<file path="config.mk">
export PLATFORM = asap7
export DESIGN_NAME = pack8to16_flat
export DESIGN_NICKNAME = d
export VERILOG_FILES = /design/src/rtl/pack8to16_if.sv /design/src/rtl/pack8to16.sv /design/src/flat_wrapper.sv
export SDC_FILE = /design/constraint.sdc
export NUM_CORES = 1
export LEC_CHECK = 0
export BUFFER_PORTS_ARGS = -buffer_cell BUFx2_ASAP7_75t_R
export CORE_MARGIN = 1.5
export CORE_UTILIZATION = 50
export CORNER = TC
export CTS_CLUSTER_SIZE = 24
export DETAILED_ROUTE_END_ITERATION = 12
export GPL_TIMING_DRIVEN = 1
export HOLD_SLACK_MARGIN = 8.0
export PLACE_DENSITY = 0.75
export SLEW_MARGIN = 20
export SYNTH_ARGS = -nofsm -noshare
export SYNTH_HDL_FRONTEND = slang
export SYNTH_SLANG_ARGS = --single-unit
</file>
<file path="constraint.sdc">
# times in ps, capacitances in fF
create_clock -name clk -period 319 [get_ports clk]
set_clock_uncertainty 5 [all_clocks]
set_input_delay 63.8 -clock clk [delete_from_list [all_inputs] [get_ports clk]]
set_output_delay 63.8 -clock clk [all_outputs]
set_load 1 [all_outputs]
</file>
<file path="src/rtl/pack8to16_if.sv">
`default_nettype none
// +---------------------------------------------------------------------------+
// | pack8to16_if : byte-in / word-out valid-ready bundle for pack8to16        |
// | Rev 1.0                                                                   |
// +---------------------------------------------------------------------------+
interface pack8to16_if;
    logic [7:0]  in_byte;
    logic        in_valid;
    logic        in_last;
    logic        in_ready;
    logic [15:0] out_word;
    logic        out_partial;
    logic        out_valid;
    logic        out_ready;

    // master: byte source plus word sink; slave: the packer itself
    modport master (
        output in_byte, in_valid, in_last, out_ready,
        input  in_ready, out_word, out_partial, out_valid
    );

    modport slave (
        input  in_byte, in_valid, in_last, out_ready,
        output in_ready, out_word, out_partial, out_valid
    );
endinterface
`default_nettype wire

</file>
<file path="src/rtl/pack8to16.sv">
`default_nettype none
// +---------------------------------------------------------------------------+
// | pack8to16 : pairs bytes into 16-bit words, flushing odd tails as partials |
// | Rev 1.0                                                                   |
// +---------------------------------------------------------------------------+
module pack8to16 #(
    parameter int         LOW_FIRST = 1,
    parameter logic [7:0] PAD       = 8'h00,
    parameter int         CNT_W     = 16
) (
    input  wire logic             clk,
    input  wire logic             rst_n,
    pack8to16_if.slave            bus,
    output logic [CNT_W-1:0]      word_count
);

    typedef enum logic [0:0] {
        S_EMPTY = 1'b0,
        S_HALF  = 1'b1
    } state_t;

    localparam logic [CNT_W-1:0] c_cnt_one = {{(CNT_W-1){1'b0}}, 1'b1};

    state_t             r_state;
    logic [7:0]         r_hold;
    logic [15:0]        r_word;
    logic               r_partial;
    logic               r_valid;
    logic [CNT_W-1:0]   r_count;

    logic               w_in_ready;
    logic               w_in_hs;
    logic               w_out_hs;
    logic [15:0]        w_pair_word;
    logic [15:0]        w_part_word;

    // The output slot frees up in the same cycle the sink takes it.
    assign w_in_ready = !r_valid || bus.out_ready;
    assign w_in_hs    = bus.in_valid && w_in_ready;
    assign w_out_hs   = r_valid && bus.out_ready;

    generate
        if (LOW_FIRST != 0) begin : g_low_first
            assign w_pair_word = {bus.in_byte, r_hold};
            assign w_part_word = {PAD, bus.in_byte};
        end else begin : g_high_first
            assign w_pair_word = {r_hold, bus.in_byte};
            assign w_part_word = {bus.in_byte, PAD};
        end
    endgenerate

    always_ff @(posedge clk) begin
        if (!rst_n) begin
            r_state   <= S_EMPTY;
            r_hold    <= 8'h00;
            r_word    <= 16'h0000;
            r_partial <= 1'b0;
            r_valid   <= 1'b0;
            r_count   <= '0;
        end else begin
            if (w_out_hs) begin
                r_valid <= 1'b0;
                r_count <= r_count + c_cnt_one;
            end
            // A load in the same cycle overrides the valid clear above.
            if (w_in_hs) begin
                case (r_state)
                    S_EMPTY: begin
                        if (bus.in_last) begin
                            r_word    <= w_part_word;
                            r_partial <= 1'b1;
                            r_valid   <= 1'b1;
                        end else begin
                            r_hold  <= bus.in_byte;
                            r_state <= S_HALF;
                        end
                    end
                    S_HALF: begin
                        r_word    <= w_pair_word;
                        r_partial <= 1'b0;
                        r_valid   <= 1'b1;
                        r_state   <= S_EMPTY;
                    end
                    default: r_state <= S_EMPTY;
                endcase
            end
        end
    end

    assign bus.in_ready    = w_in_ready;
    assign bus.out_word    = r_word;
    assign bus.out_partial = r_partial;
    assign bus.out_valid   = r_valid;
    assign word_count      = r_count;

endmodule
`default_nettype wire

</file>
<file path="src/flat_wrapper.sv">
// flat-port wrapper written by rule: the top's interface ports become plain ports
module pack8to16_flat 
#(
    parameter int         LOW_FIRST = 1,
    parameter logic [7:0] PAD       = 8'h00,
    parameter int         CNT_W     = 16
)
  (clk, rst_n, word_count, bus_in_byte, bus_in_valid, bus_in_last, bus_out_ready, bus_in_ready, bus_out_word, bus_out_partial, bus_out_valid);
  pack8to16_if bus_i ();
  input  wire logic clk;
  input  wire logic rst_n;
  output logic [CNT_W-1:0] word_count;
  input wire logic [$bits(bus_i.in_byte)-1:0] bus_in_byte;
  input wire logic [$bits(bus_i.in_valid)-1:0] bus_in_valid;
  input wire logic [$bits(bus_i.in_last)-1:0] bus_in_last;
  input wire logic [$bits(bus_i.out_ready)-1:0] bus_out_ready;
  output wire logic [$bits(bus_i.in_ready)-1:0] bus_in_ready;
  output wire logic [$bits(bus_i.out_word)-1:0] bus_out_word;
  output wire logic [$bits(bus_i.out_partial)-1:0] bus_out_partial;
  output wire logic [$bits(bus_i.out_valid)-1:0] bus_out_valid;
  assign bus_i.in_byte = bus_in_byte;
  assign bus_i.in_valid = bus_in_valid;
  assign bus_i.in_last = bus_in_last;
  assign bus_i.out_ready = bus_out_ready;
  assign bus_in_ready = bus_i.in_ready;
  assign bus_out_word = bus_i.out_word;
  assign bus_out_partial = bus_i.out_partial;
  assign bus_out_valid = bus_i.out_valid;
  pack8to16 #(.LOW_FIRST(LOW_FIRST), .PAD(PAD), .CNT_W(CNT_W)) u_core (.clk(clk), .rst_n(rst_n), .bus(bus_i), .word_count(word_count));
endmodule
</file>
<file path="asap7_excerpts/config.mk">
# Excerpt of asap7/config.mk
# The design's config.mk overrides what is set with ?=.
export DONT_USE_CELLS          = *x1p*_ASAP7* *xp*_ASAP7*
export DONT_USE_CELLS          += SDF* ICG*
export IO_PLACER_H             ?= M4
export IO_PLACER_V             ?= M5
export MIN_ROUTING_LAYER       ?= M2
export MIN_CLK_ROUTING_LAYER   ?= M4
export MAX_ROUTING_LAYER       ?= M7
</file>
<file path="asap7_excerpts/tech.lef">
# Excerpt of asap7/lef/asap7_tech_1x_201209.lef
LAYER M1
  TYPE ROUTING ;
  DIRECTION VERTICAL ;
  PITCH 0.036 ;
  WIDTH 0.018 ;
END M1
LAYER M2
  TYPE ROUTING ;
  DIRECTION HORIZONTAL ;
  WIDTH 0.018 ;
  PITCH 0.045 0.036 ;
END M2
LAYER M3
  TYPE ROUTING ;
  DIRECTION VERTICAL ;
  PITCH 0.036 ;
  WIDTH 0.018 ;
END M3
LAYER M4
  TYPE ROUTING ;
  DIRECTION HORIZONTAL ;
  PITCH 0.048 ;
  WIDTH 0.024 ;
END M4
LAYER M5
  TYPE ROUTING ;
  DIRECTION VERTICAL ;
  PITCH 0.048 ;
  WIDTH 0.024 ;
END M5
LAYER M6
  TYPE ROUTING ;
  DIRECTION HORIZONTAL ;
  PITCH 0.064 ;
  WIDTH 0.032 ;
END M6
LAYER M7
  TYPE ROUTING ;
  DIRECTION VERTICAL ;
  PITCH 0.064 ;
  WIDTH 0.032 ;
  TYPE ROUTING ;
  DIRECTION VERTICAL ;
END M7
# Excerpt of asap7/lef/asap7sc7p5t_28_R_1x_220121a.lef
SITE asap7sc7p5t
  CLASS CORE ;
  SIZE 0.054 BY 0.270 ;
END asap7sc7p5t
</file>
<file path="asap7_excerpts/setRC.tcl">
# Excerpt of asap7/setRC.tcl
# kohm/um and fF/um, for estimates until the routed wires are extracted.
set_layer_rc -layer M2 -resistance 4.62311E-02 -capacitance 1.84542E-01
set_layer_rc -layer M3 -resistance 3.63251E-02 -capacitance 1.53955E-01
set_layer_rc -layer M4 -resistance 2.03083E-02 -capacitance 1.89434E-01
set_layer_rc -layer M5 -resistance 1.93005E-02 -capacitance 1.71593E-01
set_layer_rc -layer M6 -resistance 1.18619E-02 -capacitance 1.76146E-01
set_layer_rc -layer M7 -resistance 1.25311E-02 -capacitance 1.47030E-01
set_wire_rc -signal -resistance 3.23151E-02 -capacitance 1.73323E-01
set_wire_rc -clock -resistance 5.13971E-02 -capacitance 1.44549E-01
</file>
<file path="asap7_excerpts/cells.lib">
/* An excerpt, not the whole library; the values are those that the flow read. It holds, for a
   selection of cell families, the type with the most instances after synthesis. It also covers part
   of the worst setup path after synthesis. Delay tables are given for some arcs of that path, cut
   to the rows and columns near its slews and loads. All files have the units and conditions of the
   first. Other cells, attributes and tables are omitted. */
/* asap7/lib/NLDM/asap7sc7p5t_AO_RVT_TT_nldm_211120.lib.gz */
library (asap7sc7p5t_AO_RVT_TT_nldm_211120) {
  delay_model : table_lookup;
  capacitive_load_unit (1,ff);
  leakage_power_unit : "1pW";
  time_unit : "1ps";
  voltage_unit : "1V";
  input_threshold_pct_fall : 50;
  input_threshold_pct_rise : 50;
  nom_temperature : 25;
  nom_voltage : 0.7;
  output_threshold_pct_fall : 50;
  output_threshold_pct_rise : 50;
  slew_lower_threshold_pct_fall : 10;
  slew_lower_threshold_pct_rise : 10;
  slew_upper_threshold_pct_fall : 90;
  slew_upper_threshold_pct_rise : 90;
  operating_conditions (PVT_0P7V_25C) {
    process : 1;
    temperature : 25;
    voltage : 0.7;
  }
  lu_table_template (delay_template_7x7_x1) {
    variable_1 : input_net_transition;
    variable_2 : total_output_net_capacitance;
  }
  cell (AO21x1_ASAP7_75t_R) {
    area : 0.08748;
    leakage_power () {
      value : 121.333;
    }
    pin (Y) {
      direction : output;
      function : "(A1 * A2) + (B)";
    }
    pin (A1) {
      direction : input;
      capacitance : 0.556025;
    }
    pin (A2) {
      direction : input;
      capacitance : 0.57002;
    }
    pin (B) {
      direction : input;
      capacitance : 0.570737;
    }
  }
  cell (AO21x2_ASAP7_75t_R) {
    area : 0.10206;
    pin (Y) {
      direction : output;
      function : "(A1 * A2) + (B)";
      timing () {
        related_pin : "A1";
        timing_sense : positive_unate;
        timing_type : combinational;
        cell_fall (delay_template_7x7_x1) {
          index_1 ("10, 20");
          index_2 ("1.44, 2.88");
          values ( \
            "25.6917, 29.1681", \
            "28.9825, 32.4551" \
          );
        }
      }
    }
    pin (A1) {
      direction : input;
      capacitance : 0.556339;
    }
    pin (A2) {
      direction : input;
      capacitance : 0.5718;
    }
    pin (B) {
      direction : input;
      capacitance : 0.572446;
    }
  }
}
/* asap7/lib/NLDM/asap7sc7p5t_INVBUF_RVT_TT_nldm_220122.lib.gz */
library (asap7sc7p5t_INVBUF_RVT_TT_nldm_211120) {
  lu_table_template (delay_template_7x7_x1) {
    variable_1 : input_net_transition;
    variable_2 : total_output_net_capacitance;
  }
  cell (BUFx3_ASAP7_75t_R) {
    area : 0.08748;
    pin (Y) {
      direction : output;
      function : "A";
      timing () {
        related_pin : "A";
        timing_sense : positive_unate;
        timing_type : combinational;
        cell_fall (delay_template_7x7_x1) {
          index_1 ("5, 10, 20, 40");
          index_2 ("1.44, 2.88, 5.76");
          values ( \
            "16.6395, 18.8667, 22.6254", \
            "18.3329, 20.5664, 24.3236", \
            "22.0225, 24.2364, 27.9728", \
            "28.2286, 30.5576, 34.4179" \
          );
        }
      }
    }
    pin (A) {
      direction : input;
      capacitance : 0.62959;
    }
  }
  cell (INVx1_ASAP7_75t_R) {
    area : 0.04374;
    leakage_power () {
      value : 51.1588;
    }
    pin (Y) {
      direction : output;
      function : "!A";
    }
    pin (A) {
      direction : input;
      capacitance : 0.619928;
    }
  }
}
/* asap7/lib/NLDM/asap7sc7p5t_OA_RVT_TT_nldm_211120.lib.gz */
library (asap7sc7p5t_OA_RVT_TT_nldm_211120) {
  cell (OA211x2_ASAP7_75t_R) {
    area : 0.11664;
    leakage_power () {
      value : 158.446;
    }
    pin (Y) {
      direction : output;
      function : "(A1 * B * C) + (A2 * B * C)";
    }
    pin (A1) {
      direction : input;
      capacitance : 0.488092;
    }
    pin (A2) {
      direction : input;
      capacitance : 0.516908;
    }
    pin (B) {
      direction : input;
      capacitance : 0.393812;
    }
    pin (C) {
      direction : input;
      capacitance : 0.404454;
    }
  }
}
/* asap7/lib/NLDM/asap7sc7p5t_SEQ_RVT_TT_nldm_220123.lib */
library (asap7sc7p5t_SEQ_RVT_TT_nldm_220123) {
  lu_table_template (delay_template_7x7) {
    variable_1 : input_net_transition;
    variable_2 : total_output_net_capacitance;
  }
  cell (DFFHQNx1_ASAP7_75t_R) {
    area : 0.2916;
    leakage_power () {
      value : 229.737;
    }
    pin (QN) {
      direction : output;
      function : "IQN";
      timing () {
        related_pin : "CLK";
        timing_sense : non_unate;
        timing_type : rising_edge;
        cell_fall (delay_template_7x7) {
          index_1 ("5, 10");
          index_2 ("2.88, 5.76");
          values ( \
            "58.9449, 71.3712", \
            "60.6831, 73.1098" \
          );
        }
      }
    }
    pin (CLK) {
      direction : input;
      capacitance : 0.474736;
    }
    pin (D) {
      direction : input;
      capacitance : 0.558822;
    }
    ff (IQN,IQNN) {
      clocked_on : "CLK";
      next_state : "!D";
    }
  }
}
/* asap7/lib/NLDM/asap7sc7p5t_SIMPLE_RVT_TT_nldm_211120.lib.gz */
library (asap7sc7p5t_SIMPLE_RVT_TT_nldm_211120) {
  lu_table_template (delay_template_7x7_x1) {
    variable_1 : input_net_transition;
    variable_2 : total_output_net_capacitance;
  }
  cell (NAND2x1_ASAP7_75t_R) {
    area : 0.08748;
    leakage_power () {
      value : 91.2355;
    }
    pin (Y) {
      direction : output;
      function : "(!A) + (!B)";
    }
    pin (A) {
      direction : input;
      capacitance : 0.990183;
    }
    pin (B) {
      direction : input;
      capacitance : 0.990331;
    }
  }
  cell (OR3x1_ASAP7_75t_R) {
    area : 0.08748;
    pin (Y) {
      direction : output;
      function : "(A) + (B) + (C)";
      timing () {
        related_pin : "B";
        timing_sense : positive_unate;
        timing_type : combinational;
        cell_fall (delay_template_7x7_x1) {
          index_1 ("40, 80, 160");
          index_2 ("0.72, 1.44, 2.88");
          values ( \
            "35.4464, 39.0772, 45.0603", \
            "42.1911, 46.0072, 52.2006", \
            "52.2049, 56.285, 62.7755" \
          );
        }
      }
    }
    pin (A) {
      direction : input;
      capacitance : 0.591509;
    }
    pin (B) {
      direction : input;
      capacitance : 0.553062;
    }
    pin (C) {
      direction : input;
      capacitance : 0.553348;
    }
  }
  cell (OR4x1_ASAP7_75t_R) {
    area : 0.10206;
    pin (Y) {
      direction : output;
      function : "(A) + (B) + (C) + (D)";
      timing () {
        related_pin : "D";
        timing_sense : positive_unate;
        timing_type : combinational;
        cell_fall (delay_template_7x7_x1) {
          index_1 ("10, 20");
          index_2 ("0.72, 1.44, 2.88");
          values ( \
            "37.6846, 41.7428, 48.3407", \
            "39.549, 43.6281, 50.2253" \
          );
        }
      }
    }
    pin (A) {
      direction : input;
      capacitance : 0.596175;
    }
    pin (B) {
      direction : input;
      capacitance : 0.551855;
    }
    pin (C) {
      direction : input;
      capacitance : 0.547777;
    }
    pin (D) {
      direction : input;
      capacitance : 0.567232;
    }
  }
  cell (OR5x1_ASAP7_75t_R) {
    area : 0.11664;
    pin (Y) {
      direction : output;
      function : "(A) + (B) + (C) + (D) + (E)";
      timing () {
        related_pin : "E";
        timing_sense : positive_unate;
        timing_type : combinational;
        cell_fall (delay_template_7x7_x1) {
          index_1 ("10, 20");
          index_2 ("0.72, 1.44");
          values ( \
            "46.5301, 51.051", \
            "48.4148, 52.9409" \
          );
        }
      }
    }
    pin (A) {
      direction : input;
      capacitance : 0.516661;
    }
    pin (B) {
      direction : input;
      capacitance : 0.469667;
    }
    pin (C) {
      direction : input;
      capacitance : 0.468006;
    }
    pin (D) {
      direction : input;
      capacitance : 0.468636;
    }
    pin (E) {
      direction : input;
      capacitance : 0.505944;
    }
  }
}
</file>
* Word-level counts from Yosys, hierarchy flattened
Index checks and enable logic that the tools add are counted.
** Word-level totals
- Bits in latches :: 0
- Bits of input ports :: 13
- RAM bits :: 0
- Register bits :: 43
- Output and inout port bits :: 35
- Bits in read-only memories :: 0
- Memories :: 0
** Cells by class
- Equality and inequality tests :: 1
- Div/mod/pow operators :: 0
- Bitwise operators :: 2
- Order comparisons :: 0
- $mul :: 0
- Add/sub/neg operators :: 1
- Shift operators :: 0
- Mux-type cells :: 10
- Reduce and logical (&&, ||, !) cells :: 6
** Operators by type and width (number)
- 16-bit case mux with 2 select lines :: 1
- 16-bit by 1-bit adder with 16-bit output, second input constant :: 1
- 16-bit 2-to-1 mux :: 1
- 1-bit case mux with 2 select lines :: 3
- 1-bit 2-to-1 mux :: 5
- 3-bit AND reduction :: 1
- 1-bit logical AND :: 2
- 2-bit inequality test, second input constant :: 1
- 1-bit inverter :: 2
- 2-bit AND reduction :: 1
- 1-bit logical NOT :: 1
- 1-bit logical OR :: 1

* Depth between registers and ports, before layout
- Depth in word-level cells :: 5
- Gate-level depth with buffers :: 7
- Gate-level depth less buffers :: 4

* Worst setup path before layout
Ideal clock, no wire load.
- Path type :: reg-to-reg
- Start :: reg u_core.r_count[3] (netlist: u_core.word_count[3])
- End :: reg u_core.r_count[15] (netlist: u_core.word_count[15])
- Clock period less this slack :: 245.8 ps
- Path slack :: 73.2 ps
- Library setup time :: 5.7 ps
- Data required time :: 308.3 ps
- Stages on the path, launching flop included :: 6
- Arrival :: 235.1 ps
- Path through :: DFFHQNx1 -> OR3x1 -> OR5x1 -> BUFx3 -> OR4x1 -> AO21x2
** Between the ends
- Word-level cells in the longest chain between the ends :: 1
** RTL lines
- start, declared :: RTL line pack8to16.sv:29 : logic [CNT_W-1:0] r_count;
- start signal, assigned :: RTL line pack8to16.sv:63 : r_count <= r_count + c_cnt_one;
- 16-bit by 1-bit adder with 16-bit output :: RTL line pack8to16.sv:63
Every way passes these cells.
A chain may end at the register's enable or synchronous reset.

* Worst setup path after layout
- Start :: reg u_core.r_count[6] (netlist: u_core.word_count[6])
- End :: out word_count[6]
** RTL lines
- end, declared :: RTL line flat_wrapper.sv:12 : output logic [CNT_W-1:0] word_count;
No word-level cell between the ends.

* Use of the excerpt's cells after synthesis
** Instances and area
- DFFHQNx1 :: number 43, area of all instances 12.539 µm²
- INVx1 :: number 39, area of all instances 1.706 µm²
- OA211x2 :: number 20, area of all instances 2.333 µm²
- NAND2x1 :: number 18, area of all instances 1.575 µm²
- AO21x1 :: number 16, area of all instances 1.400 µm²
- OR3x1 :: number 10, area of all instances 0.875 µm²
- BUFx3 :: number 6, area of all instances 0.525 µm²
- OR4x1 :: number 5, area of all instances 0.510 µm²
- OR5x1 :: number 2, area of all instances 0.233 µm²
- AO21x2 :: number 1, area of all instances 0.102 µm²
- other types (18) :: number 66, area of all instances 6.765 µm²
- total :: number 226, area of all instances 28.562 µm²

* Slew, load and delay along the worst setup path after synthesis
Ideal clock, no wire load.
** Start of the path
- Path type :: reg-to-reg
- Clock arrival at the launching flip-flop :: 0.0 ps
** Arc by arc
- DFFHQNx1 :: timing arc CLK to QN, transitions rise to fall, input slew 0.0 ps, load 4.17 fF, cell delay 62.8 ps
- OR3x1 :: timing arc B to Y, transitions fall to fall, input slew 43.1 ps, load 1.07 fF, cell delay 37.7 ps
- OR5x1 :: timing arc E to Y, transitions fall to fall, input slew 15.1 ps, load 0.63 fF, cell delay 46.9 ps
- BUFx3 :: timing arc A to Y, transitions fall to fall, input slew 15.6 ps, load 5.00 fF, cell delay 25.4 ps
- OR4x1 :: timing arc D to Y, transitions fall to fall, input slew 15.9 ps, load 0.55 fF, cell delay 37.8 ps
- AO21x2 :: timing arc A1 to Y, transitions fall to fall, input slew 12.9 ps, load 0.56 fF, cell delay 24.5 ps
** End of the path
- Arrival :: 235.1 ps
- Data required time :: 308.3 ps
- Path slack :: 73.2 ps

==> metrics.txt <==
Cell Area, Synth 28.6 sq um; sequential share of the synthesized area 43.9%; switch share 25.4%; Total GRT Usage 6.01%; Boundary Pins 48; die area 111 sq um; first-pass GRT wire length 880 um; DIE WIDTH 10.6 um; global route overflow 0; WP data arrival 227 ps; Routed WL 529 um; DR iter-0 viols 72; highest clock rate 3.39 GHz; Placeable Area 54.7 sq um; Syn Nets 239; final setup fails 0; CTS tree done; Slew Viols, Final 0; final worst-path cycle share 92.6%; clock transition at the registers of the reported paths 38 ps; status finished clean; worst slew pin tran 131 ps; required time worst endpoint 250 ps; minimum clock period 295 ps; post-synthesis instance total 226; Worst path max stage delay 92 ps; # rows 27; Post-CTS Setup Bufs 0; P_int 0.223 mW; antenna violation net count after detailed routing 0; vias in the first global route 1,951; worst-case vdd ir drop 1.93 mV; Reg2Reg Depth 4; crit end category primary output; Inst Count DP 316; Flop pwr share 57.7%; Net Sw Power 0.0759 mW; DP Area 32.8 sq um; LEAKAGE 29.5 nW; RSZ-0062 raised after global routing false; Worst Setup Path Type register to primary output; Die Height 10.6 um; # fillers 300; most frequent cells in the layout BUFx2, DFFHQNx1, INVx1, OA211x2, NAND2x1; # diodes 0; total CTS buffers 5; nets 282; worst hold path type input port to register; CP Max Fanout 11; Pre-antenna DRT Iters 4; setup_tns 0 ps; vias per cell 6.35; Hold Buf Count CTS 0; Gate power share 12.9%; clock tree buffer depth 2; via count 2,058; Avg WL per Cell 1.63 um; Hold Vio Cnt, Final 0; power per cell area 8910 nW/um^2; Clock Sinks 43; Mean Syn Cell Area 0.126 sq um; most common cell after layout, fill and taps aside BUFx2; placed wire-length estimate 395 um; worst skew pair latency 55 ps; max-cap viol count 0; DRC viols 0; sequence of cells on the critical path INVx1 -> BUFx2; CTS H-tree lvls 2; CP Launch Type register; Seq cells post-synth 43; Port Buffers 47; Slew HR 58.9%; design area 33.5 sq um; Post-CTS Resized 0; Worst Hold Depth 2; Clock Tree Root BUFx2; Pwr Total 0.299 mW; Layout area overhead 17.4%; YS warnings 1; Routability Congestion 0.533; Initial Util 52.2%; slowest CP cell DFFHQNx1; largest net degree at the start of global routing 28; fin cells 324; count of cell types in the netlist 28; fraction of layout cells with a size suffix above 1 36.3%; clock share of power 29.4%
## critical path: cells and delay by family (launching register included)
kind | cells | cell delay, ps
buffers and inverters | 2 | 79
flip-flops | 1 | 92
## metrics by stage
step / hold WS (ps) / worst slack (ps) / util (%)
6_report: 20.3 / 23.7 / 61.3
5_1_grt: 16.8 / 12.5 / 61.3
3_3_place_gp: 61.6 / 55.2 / 59.9
4_1_cts: 18.7 / 21.6 / 61.3
2_1_floorplan: 64.2 / 73.2 / -
3_5_place_dp: 62.5 / 54.7 / 59.9
## final cells by class
class | instances | area [sq um] | area share, %
multi-input combinational | 130 | 13.2 | 39.4
sequential | 43 | 12.5 | 37.4
timing repair buffer | 50 | 3.75 | 11.2
inverter | 39 | 1.71 | 5.09
tap | 54 | 1.57 | 4.70
clock buffer | 7 | 0.685 | 2.04
clock inverter | 1 | 0.0729 | 0.217
## power by group through the flow
stage	logic (mW)	clock network, mW	registers, mW
2_1_floorplan	0.0291	0	0.179
3_3_place_gp	0.0385	0	0.180
3_5_place_dp	0.0388	0	0.180
4_1_cts	0.0389	0.0893	0.172
5_1_grt	0.0409	0.0939	0.173
6_report	0.0385	0.0878	0.172
## cell families (layout without fill, tap and decap cells)
kind of cell           count (synthesis)  count (layout)  synth area share [%]
AND/OR/NAND/NOR                       73              73                  23.9
AO/OA/AOI/OAI                         56              56                  21.7
buffers and inverters                 53              97                  9.85
flip-flops                            43              43                  43.9
XOR/XNOR                               1               1                 0.562
## metal layers
metal | vias up | wire length (um) | track usage (%)
M7 | - | 0 | 0
M2 | 1043 | 213 | 13.8
M4 | 37 | 56 | 2.87
M6 | 0 | 0 | 0
M3 | 116 | 227 | 10.2
M5 | 0 | 32 | 2.74
M1 | 862 | - | -
## path summary, 6_finish.rpt
check | to | slack, ps | start
worst max-delay path | word_count[6] | 24 | u_core.word_count[6]
worst min-delay path | u_core.bus.out_word[11] | 20 | bus_in_byte[3]
worst max register to register | u_core.word_count[15] | 53 | u_core.word_count[3]
worst min register to register | u_core.bus.out_word[11] | 61 | u_core.bus.out_word[11]
## cells in the mapped netlist
| master | instances | area share, % |
|---|---|---|
| OR5x1 | 2 | 0.82 |
| OR5x2 | 1 | 0.46 |
| OR2x2 | 3 | 0.92 |
| OA21x2 | 4 | 1.4 |
| AO21x1 | 16 | 4.9 |
| NAND2x1 | 18 | 5.5 |
| AO32x1 | 8 | 3.3 |
| NOR2x1 | 11 | 3.4 |
| OA211x2 | 20 | 8.2 |
| AND5x1 | 5 | 2.0 |
| NOR3x1 | 1 | 0.56 |
| AOI21x1 | 1 | 0.41 |
| OR3x1 | 10 | 3.1 |
| AND3x2 | 1 | 0.36 |
| AO31x2 | 1 | 0.82 |
| OR4x2 | 1 | 0.41 |
| BUFx3 | 6 | 1.8 |
| OR4x1 | 5 | 1.8 |
| AND3x1 | 8 | 2.5 |
| AND2x2 | 6 | 1.8 |
| DFFHQNx1 | 43 | 44 |
| INVx1 | 39 | 6.0 |
| BUFx2 | 8 | 2.0 |
| AO21x2 | 1 | 0.36 |
| XNOR2x2 | 1 | 0.56 |
| OA31x2 | 1 | 0.77 |
| AND4x1 | 1 | 0.36 |
| OAI21x1 | 4 | 1.6 |
## flip-flops by register name (all words and copies together) (netlist names)
| name | count |
|---|---|
| u_core.bus.out_word | 16 |
| u_core.word_count | 16 |
| u_core.r_hold | 8 |
| u_core.bus.out_partial | 1 |
| u_core.bus.out_valid | 1 |
| u_core.r_state | 1 |
No activity file was read; power rests on OpenSTA's default activity.
